--- config.mk ---
export PLATFORM = ihp-sg13g2
export DESIGN_NAME = dq_reg_bank
export DESIGN_NICKNAME = d
export VERILOG_FILES = /design/src/rtl/dq_reg_bank.sv
export SDC_FILE = /design/constraint.sdc
export NUM_CORES = 1
export LEC_CHECK = 0
export BUFFER_PORTS_ARGS = -buffer_cell sg13g2_buf_2
export CAP_MARGIN = 10
export CELL_PAD_IN_SITES_DETAIL_PLACEMENT = 1
export CELL_PAD_IN_SITES_GLOBAL_PLACEMENT = 2
export CORE_ASPECT_RATIO = 1.4
export CORE_UTILIZATION = 35
export CTS_CLUSTER_DIAMETER = 50
export DETAILED_ROUTE_END_ITERATION = 7
export HOLD_SLACK_MARGIN = 0.05
export PLACE_DENSITY_LB_ADDON = 0.1
export RECOVER_POWER = 25
export SLEW_MARGIN = 20
export SYNTH_ARGS = -nofsm -noshare
export SYNTH_HDL_FRONTEND = slang
export SYNTH_SLANG_ARGS = --single-unit
export TNS_END_PERCENT = 50
--- constraint.sdc ---
create_clock -name clk_i -period 1.2 [get_ports clk_i]
set_input_delay 0.12 -clock clk_i [delete_from_list [all_inputs] [get_ports clk_i]]
set_output_delay 0.12 -clock clk_i [all_outputs]
set_load 0.05 [all_outputs]
--- src/rtl/dq_reg_bank.sv ---
// Purpose : DEPTH x WIDTH scratchpad with per-word valid bits and a sequenced bulk-clear engine.
// Latency : reads return one cycle after rd_en_i (rd_valid_o pulse); writes visible to the next read.
// Backpr. : none; while busy_o=1 every request (wr/rd/clr) is dropped and rd_data_o holds.
//
// Ports:
//   clk_i, rst_i                   clock; synchronous active-high reset
//   wr_en_i, wr_addr_i, wr_data_i  write port (out-of-range addresses dropped)
//   rd_en_i, rd_addr_i             read request
//   rd_data_o, rd_valid_o          registered read data and 1-cycle result strobe
//   clr_req_i, busy_o              start bulk clear (IDLE only); clear in progress
//
// Build option: define DQ_BANK_BYPASS_EN to forward wr_data_i to a same-cycle read of the
// same in-range address; otherwise such a read returns the pre-write contents.
module dq_reg_bank #(
  parameter int WIDTH = 4,
  parameter int DEPTH = 16,
  localparam int ADDR_W = $clog2(DEPTH)
) (
  input  logic              clk_i,
  input  logic              rst_i,
  input  logic              wr_en_i,
  input  logic [ADDR_W-1:0] wr_addr_i,
  input  logic [WIDTH-1:0]  wr_data_i,
  input  logic              rd_en_i,
  input  logic [ADDR_W-1:0] rd_addr_i,
  output logic [WIDTH-1:0]  rd_data_o,
  output logic              rd_valid_o,
  input  logic              clr_req_i,
  output logic              busy_o
);

  // One extra bit so a non-power-of-two DEPTH compares cleanly against the address.
  localparam logic [ADDR_W:0]   DEPTH_W = (ADDR_W+1)'(DEPTH);
  localparam logic [ADDR_W-1:0] LAST_IX = ADDR_W'(DEPTH - 1);

  typedef enum logic [0:0] {
    S_IDLE  = 1'b0,
    S_CLEAR = 1'b1
  } state_t;

  state_t            state_q;
  logic [ADDR_W-1:0] cnt_q;
  logic [DEPTH-1:0]  valid_q;
  logic [WIDTH-1:0]  mem_q [DEPTH];
  logic [WIDTH-1:0]  rd_data_q;
  logic              rd_valid_q;
  logic              busy_q;

  logic              wr_in_range;
  logic              rd_in_range;
  logic              idle_acc;
  logic              wr_acc;
  logic              rd_acc;
  logic [WIDTH-1:0]  rd_data_d;

  always_comb begin
    wr_in_range = {1'b0, wr_addr_i} < DEPTH_W;
    rd_in_range = {1'b0, rd_addr_i} < DEPTH_W;
    // A clear request in IDLE swallows any same-cycle read or write.
    idle_acc    = (state_q == S_IDLE) && !clr_req_i;
    wr_acc      = idle_acc && wr_en_i && wr_in_range;
    rd_acc      = idle_acc && rd_en_i;

    // Invalid or out-of-range words read as zero; mem_q is read before this
    // edge's write lands, so the non-forwarding build sees the old contents.
    rd_data_d = '0;
    if (rd_in_range && valid_q[rd_addr_i]) begin
      rd_data_d = mem_q[rd_addr_i];
    end
`ifdef DQ_BANK_BYPASS_EN
    if (rd_in_range && wr_acc && (wr_addr_i == rd_addr_i)) begin
      rd_data_d = wr_data_i;
    end
`endif
  end

  // Word storage is deliberately left out of reset; valid_q masks stale data.
  always_ff @(posedge clk_i) begin
    if (!rst_i && wr_acc) begin
      mem_q[wr_addr_i] <= wr_data_i;
    end
  end

  always_ff @(posedge clk_i) begin
    if (rst_i) begin
      state_q    <= S_IDLE;
      cnt_q      <= '0;
      valid_q    <= '0;
      rd_data_q  <= '0;
      rd_valid_q <= 1'b0;
      busy_q     <= 1'b0;
    end else begin
      rd_valid_q <= 1'b0;
      case (state_q)
        S_IDLE: begin
          if (clr_req_i) begin
            state_q <= S_CLEAR;
            cnt_q   <= '0;
            busy_q  <= 1'b1;
          end else begin
            if (rd_acc) begin
              rd_valid_q <= 1'b1;
              rd_data_q  <= rd_data_d;
            end
            if (wr_acc) begin
              valid_q[wr_addr_i] <= 1'b1;
            end
          end
        end
        S_CLEAR: begin
          // One word per cycle, so the clear lasts exactly DEPTH busy cycles.
          valid_q[cnt_q] <= 1'b0;
          if (cnt_q == LAST_IX) begin
            state_q <= S_IDLE;
            cnt_q   <= '0;
            busy_q  <= 1'b0;
          end else begin
            cnt_q <= cnt_q + ADDR_W'(1);
          end
        end
        default: begin
          state_q <= S_IDLE;
          cnt_q   <= '0;
          busy_q  <= 1'b0;
        end
      endcase
    end
  end

  assign rd_data_o  = rd_data_q;
  assign rd_valid_o = rd_valid_q;
  assign busy_o     = busy_q;

endmodule

==> key figures, run 1 <==
Run status
  – Status: finished, violations left
  – Violated checks: fanout limit

Synthesis
  – Flip-flop cell with the highest count after synthesis: sg13g2_dfrbpq_1
  – Synth Area per Inst: between 20 and 25 µm²
  – Synth warn: 1
  – Top area cells in the synthesized netlist: sg13g2_dfrbpq_1 55%, sg13g2_mux2_1 15%, sg13g2_mux4_1 8.4%, sg13g2_o21ai_1 2.7%, sg13g2_nand2_1 1.8%
  – Synth top area share: 54.83%
  – Distinct cell type count after synthesis: 32
  – Most area-hungry cell type in the Yosys netlist: sg13g2_dfrbpq_1
  – Share of synthesized area occupied by flip-flops and latches: a little over half
  – Count of mapped cells out of synthesis: between 300 and 400
  – Combined area of all synthesized cells: just over 0.008 mm²
  – Synthesis-stage register bit count: 91

Clock tree
  – Clock tree from TritonCTS: done
  – Clock Pin Slew Worst Setup and Hold Paths: roughly 0.03 ns
  – Bufs on Longest Clock Path: 2
  – Root buf cell: sg13g2_buf_8
  – Number of buffers created by CTS: 17
  – TritonCTS sink count: 91
  – Depth of the CTS H-tree: 4
  – Source-to-sink clock delay at the later pin of the worst-skew pair: 0.30 ns

Timing
  – Maximum clock frequency: just under 0.9 GHz
  – Number of failing hold endpoints at the final stage: 0
  – Max-slew headroom at the worst pin: 88.78%
  – Portion of the clock cycle consumed by the worst path in the final layout: a little over nine tenths
  – RSZ-0062 raised after global routing: true
  – Number of max-slew violations in the final report: 0
  – Tightest Pin Transition: roughly 0.28 ns
  – Number of setup violations in the final report: 0
  – Layout Skew: ~0.014 ns
  – Final period demand of the worst path: about 1.1 ns
  – Pins over their fanout limit: 1
  – Aggregate negative setup slack: 0 ns
  – Hold Slack: roughly 0.11 ns

Drt
  – Post-detailed-route DRC marker count: 0
  – Drt total wl: between 15000 and 20000 µm
  – DR vias/cell: between 5 and 6
  – Detailed-route via count: approximately 3.0k
  – Drt first pass iters: 4
  – Average wire per standard cell: roughly 31 µm
  – Antenna-violating nets left: 0
  – Starting DRT DRC Count: roughly 140

Pwr
  – Internal cell power: roughly 6700 µW
  – Net switching power of the design: 1267 µW
  – Proportion of power drawn by the clock network: 37.0%
  – Power consumption: roughly 8000 µW
  – Highest ir drop seen on vdd: 4.529 mV
  – Power density normalized to cell area: around 800 mW/mm²
  – Sw Share: roughly 16%
  – Share of power burned in registers: between 50 and 60%
  – Reported leakage power: 0.8143 µW
  – Fraction of power consumed by combinational cells: around 6.5%

Worst setup path
  – Data arrival at the endpoint of the critical path: ~1.3 ns
  – Required time at the worst-slack endpoint: 1.38 ns
  – Type of element launching the critical path: flop
  – Critical path peak fanout: 4
  – Setup CP Type: flop to flop
  – Sort of element at the end of the critical path: flop

Final layout
  – Antenna Cells: 0
  – Fin nets: 538
  – Final design instance area without fill: between 0.01 and 0.015 mm²
  – Area growth from synthesis to layout: 23.41%
  – Number of inserted filler cells in the final layout: ~1.5k
  – Fraction of layout cells with a size suffix above 1: 13.17%

Placement
  – Sum of net half-perimeters after detailed placement: 12750 µm
  – Cell Area, Placed: between 0.009 and 0.01 mm²
  – Placer congestion estimate: 0.4658
  – # port buffers: 22

Global routing
  – Total grt overflow: 0
  – Total track usage: under 10%
  – Pin count of the biggest net entering global routing: 17
  – Number of global-route vias before repair: about 3.3k
  – Antenna violations before repair: 0
  – Global-route wire length before repair: roughly 24000 µm

Die
  – Die Span Y: between 200 and 250 µm
  – Number of primary I/O pins: 23
  – Horiz. Die Dim: between 150 and 200 µm
  – Standard cell core area: ~0.023 mm²
  – Effective utilization at floorplan: 35.71%
  – Die area: around 0.035 mm²
  – Num tapcells: 0
  – Core Rows: between 40 and 50

Run
  – Count of maximum capacitance violations: 0

Hold path
  – Classification of the worst-slack hold path: input pin to flop
-- layer usage --
metal	part of all wire (%)	wire length (µm)	track usage, %
Metal5	0.086	14	0
Metal4	2.3	381	0.2452
Metal3	39	6289	9.275
Metal2	59	9533	17.74
-- repair_timing --
action,in CTS,in global routing
hold buffers,6,0
endpoints found under the hold margin,8,0
setup endpoints to repair,4,54
resized for setup,0,6
setup buffers,1,8
pin swaps,2,8
-- registers in the layout (all words and copies together) (netlist names) --
register    count
busy_o          1
cnt_q           4
mem_q          64
rd_data_o       4
rd_valid_o      1
state_q         1
valid_q        16
-- area by class of cell --
type / instances / area (µm²) / share of cell area, %
sequential: 91 / 4460 / 44.45
multi-input combinational: 231 / 3324 / 33.13
timing repair buffer: 85 / 791.1 / 7.884
clock buffer: 17 / 749.3 / 7.468
tie: 91 / 660.4 / 6.582
clock inverter: 5 / 27.22 / 0.2712
inverter: 4 / 21.77 / 0.2170
-- Yosys cell counts, drive strengths merged, types with 3 or more instances --
master   n
dfrbpq  91
mux2    68
buf     34
nor2    25
o21ai   24
nand2   23
mux4    18
a21oi   10
nand2b  10
nor2b   10
nand3b   9
nand3    7
nor3     6
nor4     5
inv      4
a221oi   3
or2      3
-- worst paths after layout --
check	start	endpoint	slack, ns	cells after the start
max	state_q	mem_q[14][0]	0.08	5
max reg2reg	state_q	mem_q[14][0]	0.08	5
min	clr_req_i	busy_o	0.11	3
min reg2reg	rd_data_o[3]	rd_data_o[3]	0.28	2
-- layout by cell type (no fill, tap or decap), types with 2 or more instances in the layout --
cell type	synthesis	routed
sg13g2_buf_2	10	24
sg13g2_a21oi_1	10	10
sg13g2_nand2_1	20	20
sg13g2_a221oi_1	3	3
sg13g2_o21ai_1	24	24
sg13g2_buf_1	17	47
sg13g2_nand3_1	7	7
sg13g2_mux2_1	68	68
sg13g2_nand2b_1	10	10
sg13g2_mux4_1	18	18
sg13g2_nor4_2	2	3
sg13g2_or2_1	3	3
sg13g2_inv_1	4	9
sg13g2_buf_8	2	3
sg13g2_dfrbpq_1	91	90
sg13g2_buf_4	5	6
sg13g2_nand3b_1	9	9
sg13g2_nand4_1	2	2
sg13g2_tiehi	1	91
sg13g2_buf_16	0	16
sg13g2_nand2_2	3	3
sg13g2_or3_2	0	2
sg13g2_nor2b_1	10	10
sg13g2_nor3_1	5	5
sg13g2_and2_1	2	2
sg13g2_nor4_1	3	2
sg13g2_nor2_1	15	15
sg13g2_dlygate4sd3_1	0	6
sg13g2_nor2_2	10	10
-- power groups by stage --
stage | Combinational (µW) | Sequential [µW] | Clock [µW]
3_3_place_gp | 496 | 4550 | 0
5_1_grt | 567 | 4540 | 3150
3_5_place_dp | 501 | 4560 | 0
4_1_cts | 516 | 4520 | 3030
2_1_floorplan | 378 | 4530 | 0
6_report | 517 | 4520 | 2960
-- through the flow --
stage	util (%)	std cells	worst slack, ns
after CTS	43.70	516	0.02521
after global routing	44.07	524	-0.03624
final	44.07	524	0.07612
after floorplan	-	451	0.07691
after global placement	39.83	487	-0.04579
after detailed placement	39.83	487	-0.04692
-- kinds of logic (layout without fill, tap and decap cells) --
kind of cell	count (synthesis)	after routing	synth area share, %
simple gates	105	105	12.30
flops	91	91	54.83
mux	86	86	23.61
compound gates	39	39	4.619
buf+inv	38	111	4.374
other cells	1	91	0.08927
xor+xnor	1	1	0.1785
-- worst max-delay path, stage by stage, from the launching register on --
cell and delay (ns):
sg13g2_dfrbpq_2 0.19, sg13g2_nor4_2 0.13, sg13g2_nand3b_1 0.18, sg13g2_buf_2 0.15
sg13g2_nor2_2 0.15, sg13g2_mux2_1 0.20
Note: power is estimated with default switching activity, not from simulation.
==> run 2: changes to the inputs <==
==> constraint.sdc (replaced) <==
create_clock -name clk_i -period 1 [get_ports clk_i]
set_input_delay 0.2 -clock clk_i [delete_from_list [all_inputs] [get_ports clk_i]]
set_output_delay 0.2 -clock clk_i [all_outputs]
set_load 0.05 [all_outputs]
==> run 2 against run 1 <==
  * The run ends with fanout limit, setup timing unresolved
  * Count of clock-buffer cells in the layout unchanged
  * Global-route usage is 0.11 points higher
  * Flip-flop and latch count unchanged
  * Clock power increased by 20%
  * Worst setup slack worse by 0.24 ns
  * Critical path type unchanged
  * Critical endpoint is now mem_q[7][2]
==> key figures, run 2 (synthesis gave the netlist of run 1 again) <==
Run status
  – Status: finished, violations left
  – Violated checks: fanout limit, setup timing

Timing
  – Layout Skew: around 0.020 ns
  – Portion of the clock cycle consumed by the worst path in the final layout: 116.7%
  – Minimum setup slack in the final design: -0.1667 ns
  – Final period demand of the worst path: 1.167 ns
  – Hold Slack: roughly 0.12 ns
  – Pins over their fanout limit: 1
  – Tightest Pin Transition: 0.2242 ns
  – Max-slew headroom at the worst pin: approximately 91%
  – Number of failing hold endpoints at the final stage: 0
  – Number of setup violations in the final report: 70
  – Number of max-slew violations in the final report: 0
  – RSZ-0062 raised after global routing: true
  – Maximum clock frequency: about 0.86 GHz

Drt
  – Average wire per standard cell: a little under 30 µm
  – DR vias/cell: 5.482
  – Antenna-violating nets left: 0
  – Post-detailed-route DRC marker count: 0
  – Detailed-route via count: a little over 3k
  – Drt first pass iters: 4
  – Starting DRT DRC Count: around 110
  – Drt total wl: 16310 µm

Die
  – Num tapcells: 0
  – Effective utilization at floorplan: a little over a third
  – Number of primary I/O pins: 23
  – Die Span Y: roughly 220 µm
  – Horiz. Die Dim: approximately 160 µm
  – Core Rows: 47
  – Die area: 0.03527 mm²
  – Standard cell core area: 0.02277 mm²

Worst setup path
  – Required time at the worst-slack endpoint: roughly 1.2 ns
  – Sort of element at the end of the critical path: flop
  – Type of element launching the critical path: flop
  – Capture point of the worst reg-to-reg path: mem_q[7][2]
  – Worst Setup EP: mem_q[7][2]
  – Critical path peak fanout: 4
  – Reg-to-reg startpoint: state_q
  – Worst Reg2Reg Path Length in Cells: 8
  – Data arrival at the endpoint of the critical path: between 1 and 1.5 ns
  – CP Launch Point: state_q
  – Internal reg-to-reg setup slack: -0.17 ns
  – Setup CP Type: flop to flop

Clock tree
  – Bufs on Longest Clock Path: 2
  – Clock tree from TritonCTS: done
  – Clock Pin Slew Worst Setup and Hold Paths: 0.03 ns
  – TritonCTS sink count: 91
  – Source-to-sink clock delay at the later pin of the worst-skew pair: about 0.3 ns
  – Root buf cell: sg13g2_buf_8
  – Depth of the CTS H-tree: 4
  – Number of buffers created by CTS: 17

Pwr
  – Highest ir drop seen on vdd: between 6 and 7 mV
  – Reported leakage power: ~0.8 µW
  – Power density normalized to cell area: 908.9 mW/mm²

Global routing
  – Total track usage: approximately 6.7%
  – Global-route wire length before repair: ~25000 µm
  – Total grt overflow: 0
  – Antenna violations before repair: 0
  – Pin count of the biggest net entering global routing: 17
  – Number of global-route vias before repair: roughly 3.5k

Placement
  – Placer congestion estimate: around 0.49
  – # port buffers: 22
  – Sum of net half-perimeters after detailed placement: between 10000 and 15000 µm
  – Cell Area, Placed: approximately 0.0096 mm²

Hold path
  – Classification of the worst-slack hold path: input pin to flop
  – Hold Path Cell Cnt: 2

Final layout
  – Reg with most FFs: mem_q
  – Area growth from synthesis to layout: 30.37%
  – Final design instance area without fill: 0.01060 mm²
  – Antenna Cells: 0
  – Number of inserted filler cells in the final layout: between 1k and 1.5k
  – Leading cell types in the layout, fill and taps excluded: 91 x sg13g2_tiehi, 90 x sg13g2_dfrbpq_1, 68 x sg13g2_mux2_1
  – Registers with the most flip-flops: mem_q x64, valid_q x16
  – Flip-flop count of the largest register, all copies and words added: 64
  – Fin nets: roughly 570
  – Fraction of layout cells with a size suffix above 1: a little under a fifth
  – Most frequent standard cell in the layout excluding fill and tap cells: sg13g2_tiehi

Run
  – Count of maximum capacitance violations: 0
[run 2: changes by cell type in the layout (fill, tap and decap cells not counted), sizes merged]
| cell | delta |
|---|---|
| dlygate4sd3 | -6 |
| buf | +40 |
[run 2: worst min-delay path by stage]
stage	end	startpoint	slack (ns)
6_report	mem_q[2][3]	wr_data_i[3]	0.12
3_3_place_gp	rd_data_o[2]	rd_data_o[2]	0.27
2_1_floorplan	valid_q[11]	valid_q[11]	0.27
3_5_place_dp	rd_data_o[2]	rd_data_o[2]	0.28
4_1_cts	mem_q[2][3]	wr_data_i[3]	0.10
5_1_grt	mem_q[3][3]	wr_data_i[3]	0.08
[run 2: through the flow]
| step | setup slack (ns) | power (µW) | cells | utilization (%) | setup TNS, ns |
|---|---|---|---|---|---|
| 2_1_floorplan | -0.1216 | 5887 | 451 | - | -3.462 |
| 3_3_place_gp | -0.3489 | 6111 | 521 | 42.25 | -14.33 |
| 3_5_place_dp | -0.3508 | 6124 | 521 | 42.25 | -14.89 |
| 4_1_cts | -0.1086 | 9722 | 557 | 46.39 | -4.013 |
| 5_1_grt | -0.2148 | 9953 | 558 | 46.55 | -8.608 |
| 6_report | -0.1667 | 9635 | 558 | 46.55 | -5.637 |
[run 2: critical path: stages (launching register included)]
cell and delay (ns):
sg13g2_dfrbpq_2 0.20, sg13g2_buf_8 0.08, sg13g2_nor2_2 0.08, sg13g2_buf_1 0.09
sg13g2_nand2_2 0.07, sg13g2_nor3_2 0.14, sg13g2_nand3b_1 0.17, sg13g2_buf_2 0.12
sg13g2_mux2_1 0.13
[run 2: area by class of cell]
class,instances,area [µm²],area share [%]
inverters,4,21.77,0.2054
clock buffers,17,749.3,7.070
flip-flops and latches,91,4460,42.07
tie cells,91,660.4,6.231
repair buffers,119,1319,12.44
clock inverters,5,27.22,0.2568
multi-input cells,231,3362,31.72
[run 2: power by group]
part | switching, µW | total [µW] | internal (µW)
logic | 288 | 674 | 385
clock network | 1130 | 3540 | 2410
registers | 102 | 5420 | 5320
[run 2: timing repair]
item                       in CTS  in global routing
pin swaps                      16                 17
setup endpoints to repair      82                 83
gates resized for setup        10                  7
hold buffers                    0                  0
setup buffers                  15                 10
[run 2: routing by layer]
layer | vias to the layer above | routed length, µm | part of all wire [%] | track usage [%]
Metal3 | 21 | 6383 | 39 | 9.527
Metal5 | - | 0 | 0 | 0
Metal4 | 0 | 373 | 2.3 | 0.5935
Metal2 | 1370 | 9550 | 59 | 17.56
Metal1 | 1668 | - | - | -
==> run 3: changes to the inputs <==
- CTS_BUF_LIST: default -> sg13g2_buf_8
==> run 3 against run 2 <==
  * Critical path depth unchanged
  * Critical path type unchanged
  * Register-to-register slack about the same
  * Die area stayed put
  * Final area fell by 3.6%
  * First-iteration DRC count down 0.92%
  * Clock skew down 0.015 ns
  * Cell count fell by 0.54%
  * Via count is 1.2% higher
  * The run still ends with fanout limit, setup timing unresolved
  * Highest routed layer unchanged
  * Worst setup slack improved by 0.0078 ns
  * Clock power shrank 38%
==> key figures, run 3 (synthesis gave the netlist of run 1 again) <==
Timing
  – Aggregate negative setup slack: -7.063 ns
  – Number of setup violations in the final report: 78
  – Pins over their fanout limit: 1
  – Maximum clock frequency: ~0.86 GHz
  – Max-slew headroom at the worst pin: 91.09%
  – Portion of the clock cycle consumed by the worst path in the final layout: 115.9%
  – Number of max-slew violations in the final report: 0
  – Number of failing hold endpoints at the final stage: 0
  – Minimum setup slack in the final design: -0.1589 ns
  – RSZ-0062 raised after global routing: true
  – Tightest Pin Transition: around 0.22 ns
  – Final period demand of the worst path: 1.159 ns
  – Layout Skew: between 0.004 and 0.005 ns

Drt
  – DR vias/cell: roughly 5.6
  – Metal3 routed wirelength: roughly 6400 µm
  – Drt first pass iters: 4
  – Detailed-route via count: about 3.1k
  – Antenna-violating nets left: 0
  – Total length of routed Metal4 wires: approximately 420 µm
  – Starting DRT DRC Count: between 100 and 150
  – Routed Metal2 length: 9511 µm
  – Post-detailed-route DRC marker count: 0
  – Drt total wl: approximately 16000 µm
  – Average wire per standard cell: 29.40 µm

Worst setup path
  – Critical path's top delay family: simple AND/OR/NAND/NOR gates
  – Sort of element at the end of the critical path: flop
  – Setup CP Type: flop to flop
  – Required time at the worst-slack endpoint: 1.11 ns
  – Max incr delay on CP: ~0.20 ns
  – Slowest stage cell, crit path: sg13g2_dfrbpq_2
  – Worst Reg2Reg Path Length in Cells: 8
  – Data arrival at the endpoint of the critical path: 1.27 ns
  – Type of element launching the critical path: flop
  – Critical path peak fanout: 4
  – Count of buffering cells on the critical path with inverters included: 3
  – Number of cells on the critical path: 8
  – Critical-path cell list: buf_8, nor2_2, buf_1, nand2_2, nor3_2, nand3b_1, buf_4, mux2_1

Placement
  – Place WS: -0.3508 ns
  – Sum of net half-perimeters after detailed placement: about 13000 µm
  – # port buffers: 22
  – Placer congestion estimate: ~0.5
  – # placed instances: around 520

Pwr
  – Power density normalized to cell area: 810.9 mW/mm²
  – Highest ir drop seen on vdd: between 10 and 15 mV
  – Sw Share: about 16%
  – Power consumption: 8289 µW
  – Share of power burned in registers: about two thirds
  – Internal cell power: just under 7000 µW
  – Proportion of power drawn by the clock network: around a quarter
  – Net switching power of the design: 1337 µW
  – Fraction of power consumed by combinational cells: 8.1%
  – Reported leakage power: between 0.7 and 0.8 µW

Global routing
  – Total grt overflow: 0
  – Antenna violations before repair: 0
  – Global-route wire length before repair: approximately 25000 µm
  – Number of global-route vias before repair: between 3k and 4k
  – Pin count of the biggest net entering global routing: 17
  – Total track usage: 6.715%

Final layout
  – Reg with most FFs: mem_q
  – Fin nets: roughly 570
  – Leading cell types in the layout, fill and taps excluded: 91 x sg13g2_tiehi, 90 x sg13g2_dfrbpq_1, 68 x sg13g2_mux2_1
  – Flip-flop count of the largest register, all copies and words added: 64
  – Final core area utilization: between 40 and 50%
  – Most frequent standard cell in the layout excluding fill and tap cells: sg13g2_tiehi
  – Number of inserted filler cells in the final layout: 1495
  – Antenna Cells: 0
  – Area growth from synthesis to layout: 25.73%
  – Post-layout instance count excluding filler cells: 555
  – Registers with the most flip-flops: mem_q x64, valid_q x16
  – Fraction of layout cells with a size suffix above 1: 19.28%

Clock tree
  – Root buf cell: sg13g2_buf_8
  – Number of hold buffers added after cts: 0
  – TritonCTS sink count: 91
  – Depth of the CTS H-tree: 4
  – Clock tree from TritonCTS: done
  – Bufs on Longest Clock Path: 2
  – Number of buffers created by CTS: 17
  – Source-to-sink clock delay at the later pin of the worst-skew pair: ~0.23 ns
  – Clock Pin Slew Worst Setup and Hold Paths: 0.03 ns

Die
  – Number of primary I/O pins: 23
  – Num tapcells: 0
  – Core Rows: 47
  – Die area: ~0.035 mm²
  – Standard cell core area: 0.02277 mm²
  – Effective utilization at floorplan: 35.71%
  – Horiz. Die Dim: 163.8 µm
  – Die Span Y: between 200 and 250 µm

Hold path
  – Hold Path Cell Cnt: 2
  – Classification of the worst-slack hold path: input pin to flop

Run status
  – Status: finished, violations left
  – Violated checks: fanout limit, setup timing

Run
  – Count of maximum capacitance violations: 0
-- run 3: path summary, 6_finish.rpt --
check / from / to / slack [ns]
worst max-delay path: state_q / mem_q[7][3] / -0.16
worst min-delay path: wr_data_i[3] / mem_q[2][3] / 0.19
worst max register to register: state_q / mem_q[7][3] / -0.16
worst min register to register: rd_data_o[2] / rd_data_o[2] / 0.28
-- run 3: power by group through the flow --
stage | logic [µW] | registers, µW | clock network (µW)
after global placement | 649 | 5460 | 0
after floorplan | 457 | 5430 | 0
after detailed placement | 656 | 5470 | 0
after global routing | 740 | 5440 | 2400
final | 674 | 5420 | 2200
after CTS | 677 | 5420 | 2260
-- run 3: metal layers --
layer / GRT usage [%] / part of all wire (%) / vias up
Metal1: - / - / 1665
Metal2: 17.66 / 58 / 1407
Metal3: 9.537 / 39 / 23
Metal4: 0.5935 / 2.6 / 0
Metal5: 0 / 0 / -
-- run 3: area by class of cell --
class                      instances  area [µm²]  share of cell area, %
clock inverter                     5       27.22                 0.2662
sequential                        91        4460                  43.63
clock buffer                      17       401.0                  3.923
timing repair buffer             116        1286                  12.58
inverter                           4       21.77                 0.2130
tie                               91       660.4                  6.461
multi-input combinational        231        3366                  32.93
-- run 3: repair_timing --
item	CTS	global route
setup endpoints to repair	82	83
gates cloned	0	0
gates resized for setup	12	8
pin swaps	20	15
setup buffers	16	7
-- run 3: through the flow --
stage / hold WS [ns] / instance area (µm²)
floorplan: 0.2700 / 8805
global placement: 0.2702 / 9620
detailed placement: 0.2812 / 9620
CTS: 0.1730 / 10220
global route: 0.1731 / 10220
finish: 0.1913 / 10220
